## src/rtl/pipe_ctrl_if.sv

```systemverilog
// Boundary bundle between pipe_ctrl and the fetch/decode/execute/memory/writeback stages.
interface pipe_ctrl_if #(
    parameter int unsigned DATA_WIDTH     = 8,
    parameter int unsigned ADDR_WIDTH     = 4,
    parameter int unsigned INST_WIDTH     = 8,
    parameter int unsigned REG_ADDR_WIDTH = 2,
    parameter int unsigned CTL_WIDTH      = 6
);
    // fetch side
    logic [ADDR_WIDTH-1:0]     inst_addr_if;
    logic [INST_WIDTH-1:0]     inst_if;
    logic                      pc_hold;
    // IF/ID and decode side
    logic [ADDR_WIDTH-1:0]     inst_addr_id;
    logic [INST_WIDTH-1:0]     inst_id;
    logic [CTL_WIDTH-1:0]      ctl_id;
    logic                      reg_we_id;
    logic                      mem_re_id;
    logic                      jump_id;
    logic [REG_ADDR_WIDTH-1:0] rs1_id;
    logic [REG_ADDR_WIDTH-1:0] rs2_id;
    logic [REG_ADDR_WIDTH-1:0] dst_reg_id;
    logic                      rs1_used_id;
    logic                      rs2_used_id;
    logic [DATA_WIDTH-1:0]     r1_val_id;
    logic [DATA_WIDTH-1:0]     r2_val_id;
    logic [DATA_WIDTH-1:0]     imm_id;
    // ID/EX and execute side
    logic [CTL_WIDTH-1:0]      ctl_ex;
    logic [ADDR_WIDTH-1:0]     inst_addr_ex;
    logic [DATA_WIDTH-1:0]     imm_ex;
    logic                      jump_ex;
    logic [DATA_WIDTH-1:0]     r1_ex;
    logic [DATA_WIDTH-1:0]     r2_ex;
    logic [DATA_WIDTH-1:0]     alu_out_ex;
    logic [ADDR_WIDTH-1:0]     jump_addr_ex;
    // EX/MA and memory side
    logic [CTL_WIDTH-1:0]      ctl_ma;
    logic                      mem_re_ma;
    logic [DATA_WIDTH-1:0]     alu_out_ma;
    logic                      jump_flag_ma;
    logic [ADDR_WIDTH-1:0]     jump_addr_ma;
    logic [DATA_WIDTH-1:0]     load_val_ma;
    // MA/WB and writeback side
    logic                      reg_we_wb;
    logic [REG_ADDR_WIDTH-1:0] dst_reg_wb;
    logic [DATA_WIDTH-1:0]     data_wb;

    // master: the surrounding core stages
    modport master (
        output inst_addr_if, inst_if,
        output ctl_id, reg_we_id, mem_re_id, jump_id, rs1_id, rs2_id, dst_reg_id,
        output rs1_used_id, rs2_used_id, r1_val_id, r2_val_id, imm_id,
        output alu_out_ex, jump_addr_ex, load_val_ma,
        input  pc_hold, inst_addr_id, inst_id,
        input  ctl_ex, inst_addr_ex, imm_ex, jump_ex, r1_ex, r2_ex,
        input  ctl_ma, mem_re_ma, alu_out_ma, jump_flag_ma, jump_addr_ma,
        input  reg_we_wb, dst_reg_wb, data_wb
    );

    // slave: pipe_ctrl itself
    modport slave (
        input  inst_addr_if, inst_if,
        input  ctl_id, reg_we_id, mem_re_id, jump_id, rs1_id, rs2_id, dst_reg_id,
        input  rs1_used_id, rs2_used_id, r1_val_id, r2_val_id, imm_id,
        input  alu_out_ex, jump_addr_ex, load_val_ma,
        output pc_hold, inst_addr_id, inst_id,
        output ctl_ex, inst_addr_ex, imm_ex, jump_ex, r1_ex, r2_ex,
        output ctl_ma, mem_re_ma, alu_out_ma, jump_flag_ma, jump_addr_ma,
        output reg_we_wb, dst_reg_wb, data_wb
    );
endinterface

```

## src/rtl/pipe_ctrl.sv

```systemverilog
// Pipeline boundary registers plus hazard detection, stall, flush and forwarding for the 5-stage core.
// Optional feature: define PIPE_FWD_EN to forward MA/WB results into EX (only load-use then stalls).
module pipe_ctrl #(
    parameter int unsigned DATA_WIDTH     = 8,
    parameter int unsigned ADDR_WIDTH     = 4,
    parameter int unsigned INST_WIDTH     = 8,
    parameter int unsigned REG_ADDR_WIDTH = 2,
    parameter int unsigned CTL_WIDTH      = 6
) (
    input  logic        sys_clk,
    input  logic        sys_rst,
    pipe_ctrl_if.slave  bus
);

    // IF/ID
    logic                      r_valid_id;
    logic [ADDR_WIDTH-1:0]     r_inst_addr_id;
    logic [INST_WIDTH-1:0]     r_inst_id;
    // ID/EX
    logic                      r_valid_ex;
    logic [CTL_WIDTH-1:0]      r_ctl_ex;
    logic [ADDR_WIDTH-1:0]     r_inst_addr_ex;
    logic [DATA_WIDTH-1:0]     r_imm_ex;
    logic                      r_jump_ex;
    logic                      r_reg_we_ex;
    logic                      r_mem_re_ex;
    logic [REG_ADDR_WIDTH-1:0] r_dst_ex;
    logic [DATA_WIDTH-1:0]     r_r1_ex;
    logic [DATA_WIDTH-1:0]     r_r2_ex;
`ifdef PIPE_FWD_EN
    logic [REG_ADDR_WIDTH-1:0] r_rs1_ex;
    logic [REG_ADDR_WIDTH-1:0] r_rs2_ex;
    logic                      r_rs1_used_ex;
    logic                      r_rs2_used_ex;
`endif
    // EX/MA
    logic                      r_valid_ma;
    logic [CTL_WIDTH-1:0]      r_ctl_ma;
    logic                      r_reg_we_ma;
    logic                      r_mem_re_ma;
    logic [REG_ADDR_WIDTH-1:0] r_dst_ma;
    logic [DATA_WIDTH-1:0]     r_alu_out_ma;
    logic                      r_jump_flag_ma;
    logic [ADDR_WIDTH-1:0]     r_jump_addr_ma;
    // MA/WB
    logic                      r_valid_wb;
    logic                      r_reg_we_wb;
    logic                      r_mem_re_wb;
    logic [REG_ADDR_WIDTH-1:0] r_dst_wb;
    logic [DATA_WIDTH-1:0]     r_alu_out_wb;

    logic                      w_flush;
    logic                      w_stall;
    logic                      w_m1_ex, w_m2_ex, w_m1_ma, w_m2_ma;
    logic [DATA_WIDTH-1:0]     w_data_wb;
    logic [DATA_WIDTH-1:0]     w_r1_cap;
    logic [DATA_WIDTH-1:0]     w_r2_cap;
    logic [DATA_WIDTH-1:0]     w_r1_ex;
    logic [DATA_WIDTH-1:0]     w_r2_ex;

    assign w_flush   = r_jump_flag_ma;
    assign w_data_wb = r_mem_re_wb ? bus.load_val_ma : r_alu_out_wb;

    // RAW matches of the instruction in ID against producers in EX and MA
    assign w_m1_ex = r_valid_ex & r_reg_we_ex & (r_dst_ex == bus.rs1_id) & bus.rs1_used_id;
    assign w_m2_ex = r_valid_ex & r_reg_we_ex & (r_dst_ex == bus.rs2_id) & bus.rs2_used_id;
    assign w_m1_ma = r_valid_ma & r_reg_we_ma & (r_dst_ma == bus.rs1_id) & bus.rs1_used_id;
    assign w_m2_ma = r_valid_ma & r_reg_we_ma & (r_dst_ma == bus.rs2_id) & bus.rs2_used_id;

`ifdef PIPE_FWD_EN
    // ALU results are forwarded, so only a load still in flight forces a wait
    assign w_stall = r_valid_id & ((r_mem_re_ex & (w_m1_ex | w_m2_ex)) |
                                   (r_mem_re_ma & (w_m1_ma | w_m2_ma)));
`else
    assign w_stall = r_valid_id & (w_m1_ex | w_m2_ex | w_m1_ma | w_m2_ma);
`endif

    // Flush and reset release the PC so fetch can redirect immediately
    assign bus.pc_hold = w_stall & ~w_flush & ~sys_rst;

    // Regfile write and read in the same cycle: take the value being written
    assign w_r1_cap = (r_valid_wb & r_reg_we_wb & (r_dst_wb == bus.rs1_id)) ? w_data_wb : bus.r1_val_id;
    assign w_r2_cap = (r_valid_wb & r_reg_we_wb & (r_dst_wb == bus.rs2_id)) ? w_data_wb : bus.r2_val_id;

`ifdef PIPE_FWD_EN
    logic w_f1_ma, w_f2_ma, w_f1_wb, w_f2_wb;

    // A load in MA has no data yet; it is covered by the load-use stall instead
    assign w_f1_ma = r_valid_ma & r_reg_we_ma & ~r_mem_re_ma & (r_dst_ma == r_rs1_ex) & r_rs1_used_ex;
    assign w_f2_ma = r_valid_ma & r_reg_we_ma & ~r_mem_re_ma & (r_dst_ma == r_rs2_ex) & r_rs2_used_ex;
    assign w_f1_wb = r_valid_wb & r_reg_we_wb & (r_dst_wb == r_rs1_ex) & r_rs1_used_ex;
    assign w_f2_wb = r_valid_wb & r_reg_we_wb & (r_dst_wb == r_rs2_ex) & r_rs2_used_ex;

    always_comb begin
        w_r1_ex = r_r1_ex;
        w_r2_ex = r_r2_ex;
        if (w_f1_ma)      w_r1_ex = r_alu_out_ma;
        else if (w_f1_wb) w_r1_ex = w_data_wb;
        if (w_f2_ma)      w_r2_ex = r_alu_out_ma;
        else if (w_f2_wb) w_r2_ex = w_data_wb;
    end
`else
    always_comb begin
        w_r1_ex = r_r1_ex;
        w_r2_ex = r_r2_ex;
    end
`endif

    // IF/ID: bubble on flush, hold on stall
    always_ff @(posedge sys_clk) begin
        if (sys_rst || w_flush) begin
            r_valid_id     <= 1'b0;
            r_inst_addr_id <= '0;
            r_inst_id      <= '0;
        end else if (!w_stall) begin
            r_valid_id     <= 1'b1;
            r_inst_addr_id <= bus.inst_addr_if;
            r_inst_id      <= bus.inst_if;
        end
    end

    // ID/EX: a stalled or invalid ID slot enters EX as a bubble
    always_ff @(posedge sys_clk) begin
        if (sys_rst || w_flush || w_stall || !r_valid_id) begin
            r_valid_ex     <= 1'b0;
            r_ctl_ex       <= '0;
            r_inst_addr_ex <= '0;
            r_imm_ex       <= '0;
            r_jump_ex      <= 1'b0;
            r_reg_we_ex    <= 1'b0;
            r_mem_re_ex    <= 1'b0;
            r_dst_ex       <= '0;
            r_r1_ex        <= '0;
            r_r2_ex        <= '0;
`ifdef PIPE_FWD_EN
            r_rs1_ex       <= '0;
            r_rs2_ex       <= '0;
            r_rs1_used_ex  <= 1'b0;
            r_rs2_used_ex  <= 1'b0;
`endif
        end else begin
            r_valid_ex     <= 1'b1;
            r_ctl_ex       <= bus.ctl_id;
            r_inst_addr_ex <= r_inst_addr_id;
            r_imm_ex       <= bus.imm_id;
            r_jump_ex      <= bus.jump_id;
            r_reg_we_ex    <= bus.reg_we_id;
            r_mem_re_ex    <= bus.mem_re_id;
            r_dst_ex       <= bus.dst_reg_id;
            r_r1_ex        <= w_r1_cap;
            r_r2_ex        <= w_r2_cap;
`ifdef PIPE_FWD_EN
            r_rs1_ex       <= bus.rs1_id;
            r_rs2_ex       <= bus.rs2_id;
            r_rs1_used_ex  <= bus.rs1_used_id;
            r_rs2_used_ex  <= bus.rs2_used_id;
`endif
        end
    end

    // EX/MA: never stalls; the wrong-path instruction in EX is dropped on flush
    always_ff @(posedge sys_clk) begin
        if (sys_rst || w_flush || !r_valid_ex) begin
            r_valid_ma     <= 1'b0;
            r_ctl_ma       <= '0;
            r_reg_we_ma    <= 1'b0;
            r_mem_re_ma    <= 1'b0;
            r_dst_ma       <= '0;
            r_alu_out_ma   <= '0;
            r_jump_flag_ma <= 1'b0;
            r_jump_addr_ma <= '0;
        end else begin
            r_valid_ma     <= 1'b1;
            r_ctl_ma       <= r_ctl_ex;
            r_reg_we_ma    <= r_reg_we_ex;
            r_mem_re_ma    <= r_mem_re_ex;
            r_dst_ma       <= r_dst_ex;
            r_alu_out_ma   <= bus.alu_out_ex;
            r_jump_flag_ma <= r_jump_ex;
            r_jump_addr_ma <= bus.jump_addr_ex;
        end
    end

    // MA/WB: the jump itself retires normally, so this stage ignores flush
    always_ff @(posedge sys_clk) begin
        if (sys_rst || !r_valid_ma) begin
            r_valid_wb   <= 1'b0;
            r_reg_we_wb  <= 1'b0;
            r_mem_re_wb  <= 1'b0;
            r_dst_wb     <= '0;
            r_alu_out_wb <= '0;
        end else begin
            r_valid_wb   <= 1'b1;
            r_reg_we_wb  <= r_reg_we_ma;
            r_mem_re_wb  <= r_mem_re_ma;
            r_dst_wb     <= r_dst_ma;
            r_alu_out_wb <= r_alu_out_ma;
        end
    end

    assign bus.inst_addr_id = r_inst_addr_id;
    assign bus.inst_id      = r_inst_id;
    assign bus.ctl_ex       = r_ctl_ex;
    assign bus.inst_addr_ex = r_inst_addr_ex;
    assign bus.imm_ex       = r_imm_ex;
    assign bus.jump_ex      = r_jump_ex;
    assign bus.r1_ex        = w_r1_ex;
    assign bus.r2_ex        = w_r2_ex;
    assign bus.ctl_ma       = r_ctl_ma;
    assign bus.mem_re_ma    = r_mem_re_ma;
    assign bus.alu_out_ma   = r_alu_out_ma;
    assign bus.jump_flag_ma = r_jump_flag_ma;
    assign bus.jump_addr_ma = r_jump_addr_ma;
    assign bus.reg_we_wb    = r_reg_we_wb;
    assign bus.dst_reg_wb   = r_dst_wb;
    assign bus.data_wb      = w_data_wb;

endmodule

```

## src/flat_wrapper.sv

```systemverilog
// flat-port wrapper written by rule: the top's interface ports become plain ports
module pipe_ctrl_flat 
#(
    parameter int unsigned DATA_WIDTH     = 8,
    parameter int unsigned ADDR_WIDTH     = 4,
    parameter int unsigned INST_WIDTH     = 8,
    parameter int unsigned REG_ADDR_WIDTH = 2,
    parameter int unsigned CTL_WIDTH      = 6
)
  (sys_clk, sys_rst, bus_inst_addr_if, bus_inst_if, bus_ctl_id, bus_reg_we_id, bus_mem_re_id, bus_jump_id, bus_rs1_id, bus_rs2_id, bus_dst_reg_id, bus_rs1_used_id, bus_rs2_used_id, bus_r1_val_id, bus_r2_val_id, bus_imm_id, bus_alu_out_ex, bus_jump_addr_ex, bus_load_val_ma, bus_pc_hold, bus_inst_addr_id, bus_inst_id, bus_ctl_ex, bus_inst_addr_ex, bus_imm_ex, bus_jump_ex, bus_r1_ex, bus_r2_ex, bus_ctl_ma, bus_mem_re_ma, bus_alu_out_ma, bus_jump_flag_ma, bus_jump_addr_ma, bus_reg_we_wb, bus_dst_reg_wb, bus_data_wb);
  pipe_ctrl_if #(.DATA_WIDTH(DATA_WIDTH), .ADDR_WIDTH(ADDR_WIDTH), .INST_WIDTH(INST_WIDTH), .REG_ADDR_WIDTH(REG_ADDR_WIDTH), .CTL_WIDTH(CTL_WIDTH)) bus_i ();
  input  logic sys_clk;
  input  logic sys_rst;
  input wire logic [$bits(bus_i.inst_addr_if)-1:0] bus_inst_addr_if;
  input wire logic [$bits(bus_i.inst_if)-1:0] bus_inst_if;
  input wire logic [$bits(bus_i.ctl_id)-1:0] bus_ctl_id;
  input wire logic [$bits(bus_i.reg_we_id)-1:0] bus_reg_we_id;
  input wire logic [$bits(bus_i.mem_re_id)-1:0] bus_mem_re_id;
  input wire logic [$bits(bus_i.jump_id)-1:0] bus_jump_id;
  input wire logic [$bits(bus_i.rs1_id)-1:0] bus_rs1_id;
  input wire logic [$bits(bus_i.rs2_id)-1:0] bus_rs2_id;
  input wire logic [$bits(bus_i.dst_reg_id)-1:0] bus_dst_reg_id;
  input wire logic [$bits(bus_i.rs1_used_id)-1:0] bus_rs1_used_id;
  input wire logic [$bits(bus_i.rs2_used_id)-1:0] bus_rs2_used_id;
  input wire logic [$bits(bus_i.r1_val_id)-1:0] bus_r1_val_id;
  input wire logic [$bits(bus_i.r2_val_id)-1:0] bus_r2_val_id;
  input wire logic [$bits(bus_i.imm_id)-1:0] bus_imm_id;
  input wire logic [$bits(bus_i.alu_out_ex)-1:0] bus_alu_out_ex;
  input wire logic [$bits(bus_i.jump_addr_ex)-1:0] bus_jump_addr_ex;
  input wire logic [$bits(bus_i.load_val_ma)-1:0] bus_load_val_ma;
  output wire logic [$bits(bus_i.pc_hold)-1:0] bus_pc_hold;
  output wire logic [$bits(bus_i.inst_addr_id)-1:0] bus_inst_addr_id;
  output wire logic [$bits(bus_i.inst_id)-1:0] bus_inst_id;
  output wire logic [$bits(bus_i.ctl_ex)-1:0] bus_ctl_ex;
  output wire logic [$bits(bus_i.inst_addr_ex)-1:0] bus_inst_addr_ex;
  output wire logic [$bits(bus_i.imm_ex)-1:0] bus_imm_ex;
  output wire logic [$bits(bus_i.jump_ex)-1:0] bus_jump_ex;
  output wire logic [$bits(bus_i.r1_ex)-1:0] bus_r1_ex;
  output wire logic [$bits(bus_i.r2_ex)-1:0] bus_r2_ex;
  output wire logic [$bits(bus_i.ctl_ma)-1:0] bus_ctl_ma;
  output wire logic [$bits(bus_i.mem_re_ma)-1:0] bus_mem_re_ma;
  output wire logic [$bits(bus_i.alu_out_ma)-1:0] bus_alu_out_ma;
  output wire logic [$bits(bus_i.jump_flag_ma)-1:0] bus_jump_flag_ma;
  output wire logic [$bits(bus_i.jump_addr_ma)-1:0] bus_jump_addr_ma;
  output wire logic [$bits(bus_i.reg_we_wb)-1:0] bus_reg_we_wb;
  output wire logic [$bits(bus_i.dst_reg_wb)-1:0] bus_dst_reg_wb;
  output wire logic [$bits(bus_i.data_wb)-1:0] bus_data_wb;
  assign bus_i.inst_addr_if = bus_inst_addr_if;
  assign bus_i.inst_if = bus_inst_if;
  assign bus_i.ctl_id = bus_ctl_id;
  assign bus_i.reg_we_id = bus_reg_we_id;
  assign bus_i.mem_re_id = bus_mem_re_id;
  assign bus_i.jump_id = bus_jump_id;
  assign bus_i.rs1_id = bus_rs1_id;
  assign bus_i.rs2_id = bus_rs2_id;
  assign bus_i.dst_reg_id = bus_dst_reg_id;
  assign bus_i.rs1_used_id = bus_rs1_used_id;
  assign bus_i.rs2_used_id = bus_rs2_used_id;
  assign bus_i.r1_val_id = bus_r1_val_id;
  assign bus_i.r2_val_id = bus_r2_val_id;
  assign bus_i.imm_id = bus_imm_id;
  assign bus_i.alu_out_ex = bus_alu_out_ex;
  assign bus_i.jump_addr_ex = bus_jump_addr_ex;
  assign bus_i.load_val_ma = bus_load_val_ma;
  assign bus_pc_hold = bus_i.pc_hold;
  assign bus_inst_addr_id = bus_i.inst_addr_id;
  assign bus_inst_id = bus_i.inst_id;
  assign bus_ctl_ex = bus_i.ctl_ex;
  assign bus_inst_addr_ex = bus_i.inst_addr_ex;
  assign bus_imm_ex = bus_i.imm_ex;
  assign bus_jump_ex = bus_i.jump_ex;
  assign bus_r1_ex = bus_i.r1_ex;
  assign bus_r2_ex = bus_i.r2_ex;
  assign bus_ctl_ma = bus_i.ctl_ma;
  assign bus_mem_re_ma = bus_i.mem_re_ma;
  assign bus_alu_out_ma = bus_i.alu_out_ma;
  assign bus_jump_flag_ma = bus_i.jump_flag_ma;
  assign bus_jump_addr_ma = bus_i.jump_addr_ma;
  assign bus_reg_we_wb = bus_i.reg_we_wb;
  assign bus_dst_reg_wb = bus_i.dst_reg_wb;
  assign bus_data_wb = bus_i.data_wb;
  pipe_ctrl #(.DATA_WIDTH(DATA_WIDTH), .ADDR_WIDTH(ADDR_WIDTH), .INST_WIDTH(INST_WIDTH), .REG_ADDR_WIDTH(REG_ADDR_WIDTH), .CTL_WIDTH(CTL_WIDTH)) u_core (.sys_clk(sys_clk), .sys_rst(sys_rst), .bus(bus_i));
endmodule
```

## config.mk

```make
export PLATFORM = asap7
export DESIGN_NAME = pipe_ctrl_flat
export DESIGN_NICKNAME = d
export VERILOG_FILES = /design/src/rtl/pipe_ctrl_if.sv /design/src/rtl/pipe_ctrl.sv /design/src/flat_wrapper.sv
export SDC_FILE = /design/constraint.sdc
export NUM_CORES = 1
export LEC_CHECK = 0
export ABC_AREA = 1
export BUFFER_PORTS_ARGS = -buffer_cell BUFx4_ASAP7_75t_R
export CAP_MARGIN = 20
export CORE_MARGIN = 2.5
export CORE_UTILIZATION = 40
export CORNER = TC
export DETAILED_ROUTE_END_ITERATION = 10
export PLACE_DENSITY = 0.7
export SLEW_MARGIN = 25
export SYNTH_ARGS = -nofsm -noshare
export SYNTH_HDL_FRONTEND = slang
export SYNTH_SLANG_ARGS = --single-unit
export TNS_END_PERCENT = 10
```

## constraint.sdc

```tcl
# times in ps, capacitances in fF
create_clock -name sys_clk -period 330 [get_ports sys_clk]
set_input_delay 33 -clock sys_clk [delete_from_list [all_inputs] [get_ports sys_clk]]
set_output_delay 33 -clock sys_clk [all_outputs]
set_load 1 [all_outputs]
```

# --- Yosys cells after proc, flatten, opt, wreduce, memory -nomap -nowiden ---
# Cells that the tools add are included.
classes:
  eq_ne: 6
  n_mux: 6
  bitwise: 21
  n_reduce_logical: 8
op_table:
  columns: ["operator", "n"]
  rows:
  - ["$mux W8", 3]
  - ["$and A1 B1 Y1", 16]
  - ["$eq A2 B2 Y1", 6]
  - ["$logic_or A1 B1 Y1", 5]
  - ["$logic_not A1 Y1", 3]
  - ["$mux W1", 3]
  - ["$or A1 B1 Y1", 3]
  - ["$not A1 Y1", 2]
word_totals:
  register_bits: 90
  input_bits: 75
  word_cells: 67

# --- Longest topological paths before layout ---
# Gate-level depths: netlist of the first run.
logic_depth:
  ltp_word: 10
  ltp_mapped: 8
  ltp_nobuf: 7

# --- Least setup slack after synthesis of the first run ---
# OpenSTA, ideal clock, no wires.
synth_timing:
  path_kind: "reg-to-output"
  start: "register u_core.r_dst_ex[1]"
  end: "output bus_pc_hold"
  arrival_time_ps: 215.6
  t_required_ps: 297.0
  path_slack_ps: 81.4
  stages_incl_launch_ff: 8
  n_path_buf: 1
  path_cell_list: "DFFHQNx1 > XOR2x2 > NAND3x1 > AOI21x1 > INVx1 > NAND2x2 > BUFx6f > AND3x1"
synth_between:
  elab_chain_cells: 9
synth_lines:
  columns: ["item", "line_no", "text"]
  rows:
  - ["from (decl)", "pipe_ctrl.sv:27", "logic [REG_ADDR_WIDTH-1:0] r_dst_ex;"]
  - ["from (signal assigned)", "pipe_ctrl.sv:149", "r_dst_ex <= bus.dst_reg_id;"]
  - ["$eq A2 B2 Y1 (on tied branches)", "pipe_ctrl.sv:65, pipe_ctrl.sv:66", null]
  - ["$and A1 B1 Y1 (on tied branches) (2 in a row)", "pipe_ctrl.sv:65, pipe_ctrl.sv:66", null]
  - ["$or A1 B1 Y1 (*) (3 in a row)", "pipe_ctrl.sv:75", "assign w_stall = r_valid_id & (w_m1_ex | w_m2_ex | w_m1_ma | w_m2_ma);"]
  - ["$and A1 B1 Y1 (*)", "pipe_ctrl.sv:75", null]
  - ["$and A1 B1 Y1 (*) (2 in a row)", "pipe_ctrl.sv:79", "assign bus.pc_hold = w_stall & ~w_flush & ~sys_rst;"]
  - ["to (decl)", "flat_wrapper.sv:31", "output wire logic [$bits(bus_i.pc_hold)-1:0] bus_pc_hold;"]
# Every way passes the cells marked *; elsewhere a longest branch is shown, timed or not.

# --- Final worst setup path of the first run ---
layout_timing:
  start: "register u_core.r_dst_ma[0]"
  end: "output bus_pc_hold"
layout_between:
  elab_chain_cells: 8
layout_lines:
  columns: ["item", "line_no", "text"]
  rows:
  - ["from (decl)", "pipe_ctrl.sv:41", "logic [REG_ADDR_WIDTH-1:0] r_dst_ma;"]
  - ["from (signal assigned)", "pipe_ctrl.sv:177", "r_dst_ma <= r_dst_ex;"]
  - ["$eq A2 B2 Y1", "pipe_ctrl.sv:67", "assign w_m1_ma = r_valid_ma & r_reg_we_ma & (r_dst_ma == bus.rs1_id) & bus.rs1_used_id;"]
  - ["$and A1 B1 Y1 (2 in a row)", "pipe_ctrl.sv:67", null]
  - ["$or A1 B1 Y1", "pipe_ctrl.sv:75", null]
  - ["$or A1 B1 Y1 (*)", "pipe_ctrl.sv:75", null]
  - ["$and A1 B1 Y1 (*)", "pipe_ctrl.sv:75", null]
  - ["$and A1 B1 Y1 (*) (2 in a row)", "pipe_ctrl.sv:79", null]
# Marked as above.

==> metrics.md, run 1 <==
| Metric | Value |
|---|---|
| Clk pwr share | a little over a third |
| Max_slew headroom | 51.6% |
| Buf+Inv Stages, Crit Path | 2 |
| Net Switching | approximately 160 uW |
| DIE WIDTH | between 15 and 20 um |
| Setup TNS | 0 ps |
| Fin. Hold Viols | 0 |
| RePlAce Congestion | 0.524 |
| Post-route ant nets | 0 |
| Post-Route WL | ~1300 um |
| Root buffer cell | BUFx4 |
| Seq pwr share | 50.4% |
| Total congestion overflow | 0 |
| WL/cell | approximately 1.9 um |
| Worst path cell trace | XOR2x2, NAND3x1, AOI21x1, INVx2, NAND2x2, AND3x1, BUFx4 |
| Vias per cell | between 5 and 6 |
| First DRT Iteration DRCs | between 40 and 50 |
| Number of synthesis warnings | 1 |
| Flops & latches, synth | 90 |
| WS Path Type | reg -> out |
| Clock Latency Late Sink | around 66 ps |
| Post-Syn Nets | ~460 |
| Outcome | finished clean |
| TritonCTS clock tree | built |
| Share of cells above drive strength 1 | roughly half |
| Worst path required time | 297 ps |
| Cell count after synthesis | about 400 |
| Port Buffer Count | around 150 |
| Antenna diodes | 0 |
| Syn Std Cell Area | roughly 51 um^2 |
| Maximum VDD drop | between 0.004 and 0.005 V |
| Sequential element share of the synthesized area | 51.9% |
| Vias in the first global route | ~3,600 |
| CP Launch Type | flip-flop |
| Core box area | 121 um^2 |
| Worst path slowest cell | DFFHQNx1 |
| Count of pins over their slew limit | 0 |
| Routed vias | roughly 3,600 |
| Comb pwr share | roughly 14% |
| Switching share of power | a little under a quarter |
| FP Rows | 40 |
| Die area | 264 um^2 |
| Leak | roughly 0.073 uW |
| Synth cell types | 21 |
| Crit. End Element | primary output |
| GRT Resource Usage Total | 5.93% |
| Slowest stage delay, CP | around 65 ps |
| Total power | between 600 and 700 uW |
| Min cycle time layout | 316 ps |
| Period utilization | a little over nine tenths |
| CP max FO | 3 |
| Max frequency | roughly 3200 MHz |
| Clk sink count | 90 |
| Internal cell power | a little over 500 uW |
| Worst-path clk slew | about 28 ps |
| H-tree lvl count | 3 |
| Initial Util | approximately two fifths |
| DRC | 0 |
| Top delay family on crit path | flip-flops |
| Max_cap viols | 0 |
| Die span in y | around 16 um |
| P per Cell Area | between 8000 and 9000 nW/um^2 |
| Num CTS Buffers | 9 |
| Hold Path Class | in -> reg |
| Drt pass-1 iters | 2 |
| CP Data Arrival Time | between 200 and 300 ps |
| Nets | roughly 670 |
| Clock Tree Buf Depth | 2 |
| Final setup viols | 0 |
| Area Growth Syn to Fin | 46.1% |
| Layout Utilization | between 60% and 70% |
| Worst slew pin tran | between 150 and 200 ps |
| # IOs | 154 |
| Average cell area after synthesis | 0.130 um^2 |
| DPL Wire Length | approximately 1000 um |
| First-pass GRT wire length | roughly 1900 um |
| Largest net degree at the start of global routing | 38 |
| Clock skew | between 4 and 5 ps |
sequential cells by signal (all words and copies together), names as in the netlist, 2 cells and up:
signal	flops
u_core.bus.imm_ex	8
u_core.bus.r1_ex	8
u_core.bus.r2_ex	8
u_core.bus.jump_addr_ma	4
u_core.r_dst_ma	2
u_core.r_alu_out_wb	8
u_core.bus.ctl_ma	6
u_core.bus.ctl_ex	6
u_core.bus.inst_addr_id	4
u_core.bus.inst_id	8
u_core.bus.alu_out_ma	8
u_core.bus.inst_addr_ex	4
u_core.bus.dst_reg_wb	2
u_core.r_dst_ex	2
path summary, 6_finish.rpt:
kind | start | endpoint | slack (ps) | cells past startpoint
worst max-delay path | u_core.r_dst_ma[0] | bus_pc_hold | 14 | 7
worst min register to register | u_core.r_mem_re_ex | u_core.bus.mem_re_ma | 54 | 2
worst max register to register | u_core.r_dst_ma[1] | u_core.bus.r2_ex[4] | 54 | 9
worst min-delay path | bus_alu_out_ex[3] | u_core.bus.alu_out_ma[3] | 5 | 3
final cells by class:
cell class,count,area (um^2)
Multi-Input combinational cell,189,18.6
Tap cell,80,2.33
Inverter,90,3.97
Clock buffer,11,1.79
Clock inverter,5,0.671
Timing Repair Buffer,213,20.2
Sequential cell,90,26.2
Fill cell,637,46.9
cell families after synthesis:
| logic type | after synthesis | share of synthesized area, % |
|---|---|---|
| AO/OA/AOI/OAI | 51 | 10.4 |
| XOR/XNOR | 12 | 3.81 |
| buffers and inverters | 110 | 11.3 |
| flip-flops | 90 | 51.9 |
| AND/OR/NAND/NOR | 126 | 22.6 |
tightest hold or removal path, delay by kind of cell:
family | cells | cell delay, ps
AND/OR/NAND/NOR | 1 | 16
buffers and inverters | 2 | 39
layout by cell type, fill, tap and decap left out, types with 7 or more instances in the layout:
cell	instances
BUFx2	51
BUFx4	162
AND2x2	52
AND3x1	24
DFFHQNx1	90
OAI21x1	13
AO21x1	24
NOR2x1	40
BUFx3	7
INVx1	88
AOI21x1	14
XOR2x2	8
synth_stat cells:
cell type / instances / area, um^2
AND3x1: 24 / 2.10
NOR2x2: 1 / 0.146
NAND2x2: 1 / 0.146
AND2x2: 52 / 4.55
AOI21x1: 14 / 1.63
INVx1: 89 / 3.89
OR3x1: 2 / 0.175
INVx2: 1 / 0.0583
XOR2x2: 8 / 1.28
NOR2x1: 40 / 3.50
OAI21x1: 13 / 1.52
DFFHQNx1: 90 / 26.2
XNOR2x2: 4 / 0.642
BUFx2: 10 / 0.729
NAND3x1: 4 / 0.642
AO21x1: 24 / 2.10
OR2x2: 1 / 0.0875
BUFx3: 7 / 0.612
BUFx4f: 1 / 0.117
BUFx6f: 2 / 0.292
NAND2x1: 1 / 0.0875
timing repair:
item | in CTS | in global routing
endpoints found under the hold margin | 46 | 7
resized for setup | 0 | 1
setup buffers | 2 | 2
endpoints found under the setup margin | 1 | 1
pin swaps | 1 | 2
gates cloned | 0 | 0
hold buffers | 44 | 7
layer usage:
layer	GRT usage, %	wire, um	vias up
M3	10.5	528	218
M2	9.72	404	1704
M4	4.18	159	113
M1	-	-	1549
M5	5.30	184	2
M7	0	0	-
M6	0	0	0
power by group through the flow:
stage / sequential (uW) / clock (uW) / combinational [uW]
detailed placement: 347 / 0 / 82.0
finish: 334 / 236 / 91.8
global route: 334 / 251 / 96.7
CTS: 334 / 240 / 91.5
floorplan: 347 / 0 / 38.2
global placement: 347 / 0 / 81.5
per-stage QoR:
stage                     std cells  cell area [um^2]  setup slack [ps]  hold slack [ps]
after floorplan                 389              50.5              81.4             35.6
after global placement          607              67.3              72.1             56.0
after detailed placement        607              67.3              65.5             56.8
after CTS                       669              73.1              5.41            0.220
after global routing            678              73.8            -0.258            0.496
final                           678              73.8              14.4             4.59
(Power assumes the default switching activity.)
==> inputs of run 2 (changes only) <==
==> constraint.sdc (replaced) <==
# times in ps, capacitances in fF
create_clock -name sys_clk -period 330 [get_ports sys_clk]
set_input_delay 33 -clock sys_clk [delete_from_list [all_inputs] [get_ports sys_clk]]
set_output_delay 33 -clock sys_clk [all_outputs]
set_load 5 [all_outputs]
==> run 2 against run 1 <==
Compared with the run above:
- sequential cell count did not move
- clock skew rose by 0.91 ps
- final area fell by 1.1%
- sequential share of layout area rose by 0.42 points
- setup slack got worse by 9.9 ps
- die area did not move
- critical endpoint unchanged
- register-to-register slack got worse by 11 ps
- via count fell by 0.39%
==> metrics.md, run 2 (synthesized netlist as in run 1, its figures left out) <==
| Metric | Value |
|---|---|
| Clock skew | approximately 5.4 ps |
| Port Buffer Count | 153 |
| Crit Reg-Reg Endpoint | u_core.bus.r1_ex[3] |
| Hold Path Class | in -> reg |
| WL/cell | around 1.9 um |
| CP max FO | 3 |
| Outcome | finished clean |
| R2R cell count | 9 |
| Multi-input combinational cell area | 18.6 um^2 |
| Total congestion overflow | 0 |
| Max_cap viols | 0 |
| TritonCTS clock tree | built |
| R2R Setup Slk | 42 ps |
| Final setup viols | 0 |
| Worst slew pin tran | approximately 150 ps |
| Die area | between 200 and 300 um^2 |
| Critical Path Start | u_core.r_dst_ma[0] |
| Antenna diodes | 0 |
| CP Data Arrival Time | 293 ps |
| Clk sink count | 90 |
| CP Launch Type | flip-flop |
| Worst path required time | 297 ps |
| H-tree lvl count | 3 |
| Root buffer cell | BUFx4 |
| M4 WL | ~160 um |
| Vias in the first global route | 3,645 |
| Count of pins over their slew limit | 0 |
| Vias per cell | 5.35 |
| First-pass GRT wire length | around 1900 um |
| DIE WIDTH | about 16 um |
| Post-Route WL | 1270 um |
| Post-route ant nets | 0 |
| Dpl cells | ~610 |
| Core box area | approximately 120 um^2 |
| Fin. Hold Viols | 0 |
| WL M2 | between 300 and 400 um |
| Maximum VDD drop | ~0.0067 V |
| Clock Latency Late Sink | 66 ps |
| Crit. End Element | primary output |
| Area Growth Syn to Fin | 44.5% |
| Die span in y | about 16 um |
| FF+latch area | about 26 um^2 |
| DRC | 0 |
| CP endpoint | bus_pc_hold |
| Leak | 0.0714 uW |
| Most common cell after layout, fill and taps aside | BUFx4 |
| Share of cells above drive strength 1 | between 40% and 50% |
| Total power | between 600 and 700 uW |
| Worst-path clk slew | 30 ps |
| GRT Resource Usage Total | roughly 6% |
| Final Non-Filler Cells | approximately 670 |
| Initial Util | 41.9% |
| First DRT Iteration DRCs | between 80 and 90 |
| Max_slew headroom | 52.0% |
| Layout Utilization | between 60% and 70% |
| Worst r2r src | u_core.r_dst_ex[1] |
| Hold depth | 3 |
| Routed vias | around 3,600 |
| Largest net degree at the start of global routing | 38 |
| Min setup slack post-route | about 4.4 ps |
| Max frequency | 3070 MHz |
| Fill count | 591 |
| Clock Tree Buf Depth | 2 |
| Routed M3 length | roughly 520 um |
| RePlAce Congestion | 0.514 |
| Place WS | between 50 and 60 ps |
| Num CTS Buffers | 9 |
| Period utilization | a little over nine tenths |
| P per Cell Area | ~9200 nW/um^2 |
| FP Rows | 40 |
| DPL Wire Length | around 1100 um |
| Beginning of the worst hold path | bus_jump_addr_ex[0] |
| RSZ-0062 raised after global routing | yes |
| Top Layer Used | M5 |
| Nets | 658 |
| # IOs | ~150 |
| Commonest non-fill, non-tap cells in the layout | BUFx4 (161), INVx1 (89), DFFHQNx1 (89) |
| Setup TNS | 0 ps |
| Min cycle time layout | around 330 ps |
| Drt pass-1 iters | 3 |
| WS Path Type | reg -> out |
run 2: cell count changes in the layout (fill, tap and decap cells not counted), sizes merged:
cell and change:
BUF -10
run 2: cell type report:
type	count	area share, %
tap	80	3.19
sequential	90	36.0
clock inverter	5	0.918
inverter	90	5.41
clock buffer	11	2.46
timing repair buffer	203	26.6
multi-input combinational	189	25.5
run 2: worst min path at each step:
stage,endpoint
2_1_floorplan,u_core.bus.alu_out_ma[0]
3_3_place_gp,u_core.r_valid_ma
3_5_place_dp,u_core.r_valid_ma
4_1_cts,u_core.bus.jump_addr_ma[0]
5_1_grt,u_core.bus.alu_out_ma[1]
6_report,u_core.bus.jump_addr_ma[0]
run 2: per-layer routing:
metal,vias to the layer above,global-route usage [%]
M3,230,10.6
M1,1529,-
M6,0,0
M5,0,5.25
M7,-,0
M4,110,4.23
M2,1703,9.88
run 2: what timing repair did:
item | in CTS | in global routing
hold buffers | 44 | 0
pin swaps | 2 | 0
gates resized for setup | 1 | 1
endpoints found under the setup margin | 1 | 8
hold endpoints to repair | 46 | 0
setup buffers | 1 | 0
run 2: stage by stage:
stage | instance area, um^2 | hold WS (ps)
global placement | 67.2 | 56.3
CTS | 73.0 | 1.58
detailed placement | 67.2 | 56.7
finish | 73.0 | 4.46
floorplan | 50.5 | 35.6
global route | 73.0 | 0.429
run 2: worst max-delay path, cell delays in order, from the launching register on:
cell      delay [ps]
DFFHQNx1          67
XOR2x2            42
NAND3x1           11
AOI21x1           17
INVx1             16
NAND2x2           15
AND3x1            31
BUFx4f            25
run 2: report_power, final:
part | switching (uW) | leakage, uW | total [uW] | internal [uW]
sequential | 3.33 | 0.0201 | 334 | 330
combinational | 47.5 | 0.0482 | 105 | 57.0
clock | 117 | 0.00306 | 235 | 118
==> inputs of run 3 (changes only) <==
==> constraint.sdc (replaced) <==
# times in ps, capacitances in fF
create_clock -name sys_clk -period 330 [get_ports sys_clk]
set_input_delay 16.5 -clock sys_clk [delete_from_list [all_inputs] [get_ports sys_clk]]
set_output_delay 16.5 -clock sys_clk [all_outputs]
set_load 5 [all_outputs]
==> run 3 against run 2 <==
Compared with the run above:
- sequential cell count stayed put
- clock skew is 1.8 ps lower
- sequential share of layout area is 1.7 points lower
- critical endpoint unchanged
- highest routed layer unchanged
==> metrics.md, run 3 (synthesized netlist as in run 1, its figures left out) <==
| Metric | Value |
|---|---|
| Die area | between 200 and 300 um^2 |
| Max_cap viols | 0 |
| First-pass GRT wire length | ~2000 um |
| Most common cell after layout, fill and taps aside | BUFx4 |
| Seq pwr share | just over 50% |
| GRT Resource Usage Total | 6.30% |
| FF+latch area | between 20 and 30 um^2 |
| Maximum VDD drop | about 0.0062 V |
| Routed vias | 3,845 |
| Multi-input combinational cell area | approximately 19 um^2 |
| Final setup viols | 0 |
| Worst path required time | 314 ps |
| WL M2 | 408 um |
| Initial Util | about two fifths |
| Vias per cell | 5.30 |
| Top delay family on crit path | flip-flops |
| Routed M3 length | around 590 um |
| Share of cells above drive strength 1 | 53.6% |
| Hold Path Class | in -> reg |
| Gr busiest metal | M3 |
| WS Path Type | reg -> out |
| Worst path slowest cell | DFFHQNx1 |
| CP Data Arrival Time | ~300 ps |
| Core box area | about 120 um^2 |
| Largest net degree at the start of global routing | 38 |
| Total power | around 640 uW |
| GR Util M2 | about a tenth |
| Clock Latency Late Sink | 64 ps |
| Net Switching | approximately 160 uW |
| Worst path cell trace | XOR2x2, NAND3x1, AOI21x1, INVx2, NAND2x2, BUFx6f, AND3x1, BUFx4 |
| Leak | 0.0748 uW |
| Worst-path clk slew | 25 ps |
| Vias in the first global route | 3,871 |
| CP Launch Type | flip-flop |
| RSZ-0062 raised after global routing | no |
| Period utilization | between 90% and 100% |
| Clock Tree Buf Depth | 2 |
| GR Util M4 | about 4.5% |
| Fin. Hold Viols | 0 |
| Nets | between 700 and 800 |
| Total congestion overflow | 0 |
| Fill count | 607 |
| Comb pwr share | 18.2% |
| Post-Route WL | 1350 um |
| M4 WL | 183 um |
| Internal cell power | slightly below 500 uW |
| CP max FO | 3 |
| Worst slew pin tran | 159 ps |
| Antenna diodes | 0 |
| Buf+Inv Stages, Crit Path | 3 |
| TritonCTS clock tree | built |
| Max_slew headroom | 50.2% |
| Num CTS Buffers | 9 |
| DPL Wire Length | 1050 um |
| Setup TNS | 0 ps |
| # IOs | about 150 |
| Clk sink count | 90 |
| FP Rows | 40 |
| WL/cell | roughly 1.9 um |
| Slowest stage delay, CP | 65 ps |
| Port Buffer Count | between 150 and 200 |
| Switching share of power | 24.1% |
| P per Cell Area | 8390 nW/um^2 |
| RePlAce Congestion | between 0.5 and 0.6 |
| Crit. End Element | primary output |
| Min cycle time layout | 315 ps |
| Drt pass-1 iters | 2 |
| Grt M3 use | 11.9% |
| Die span in y | ~16 um |
| DRC | 0 |
| Area Growth Syn to Fin | 51.7% |
| Max frequency | between 3000 and 4000 MHz |
| DIE WIDTH | around 16 um |
| Count of pins over their slew limit | 0 |
| Post-route ant nets | 0 |
| Clk pwr share | between 20 and 30% |
| Outcome | finished clean |
| H-tree lvl count | 3 |
| Clock skew | approximately 3.6 ps |
| Root buffer cell | BUFx4 |
| Commonest non-fill, non-tap cells in the layout | BUFx4 (162), BUFx2 (105), DFFHQNx1 (90) |
| First DRT Iteration DRCs | 108 |
==> run 3: timing repair <==
action	4_1_cts	5_1_grt
hold buffers	104	0
gates resized for setup	2	1
setup buffers	2	0
pin swaps	1	0
endpoints found under the hold margin	62	0
endpoints found under the setup margin	1	1
==> run 3: through the flow <==
step	instances	instance area [um^2]	setup slack (ps)	util (%)	hold slack [ps]
finish	726	76.7	14.8	63.5	2.37
global route	726	76.7	0.869	63.5	1.83
CTS	726	76.6	9.39	63.5	0.565
detailed placement	606	67.2	49.0	55.6	44.3
global placement	606	67.2	52.5	55.6	44.1
floorplan	389	50.5	80.5	-	19.1
==> run 3: layer usage <==
layer	vias to the layer above	share of wire [%]
M6	0	0
M4	116	14
M3	250	44
M1	1647	-
M5	0	13
M2	1832	30
M7	-	0
==> run 3: area by class of cell <==
class | count | share of cell area [%]
sequential | 90 | 34.2
timing repair buffer | 263 | 31.1
multi-input combinational | 189 | 24.3
inverter | 90 | 5.17
tap | 80 | 3.04
clock buffer | 13 | 2.09
clock inverter | 1 | 0.0951
==> run 3: path summary, 6_finish.rpt <==
path                                         startpoint  depth (start not counted)                  end  slack, ps
worst max-delay path                 u_core.r_dst_ex[0]                          8          bus_pc_hold         15
worst min-delay path                            sys_rst                          3    u_core.r_valid_wb          2
worst max register to register       u_core.r_dst_ex[0]                          9  u_core.bus.r1_ex[3]         35
worst min register to register  u_core.bus.jump_flag_ma                          1    u_core.r_valid_ma         53
==> run 3: power groups by stage <==
stage	Clock [uW]	Sequential, uW	Combinational, uW
2_1_floorplan	0	347	52.5
3_3_place_gp	0	347	95.7
3_5_place_dp	0	347	96.4
4_1_cts	195	334	117
5_1_grt	205	334	122
6_report	192	334	117
==> run 3: tightest hold or removal path: cells and delay by family <==
family / cells / cell delay (ps)
AND/OR/NAND/NOR: 1 / 24
buffers and inverters: 2 / 37
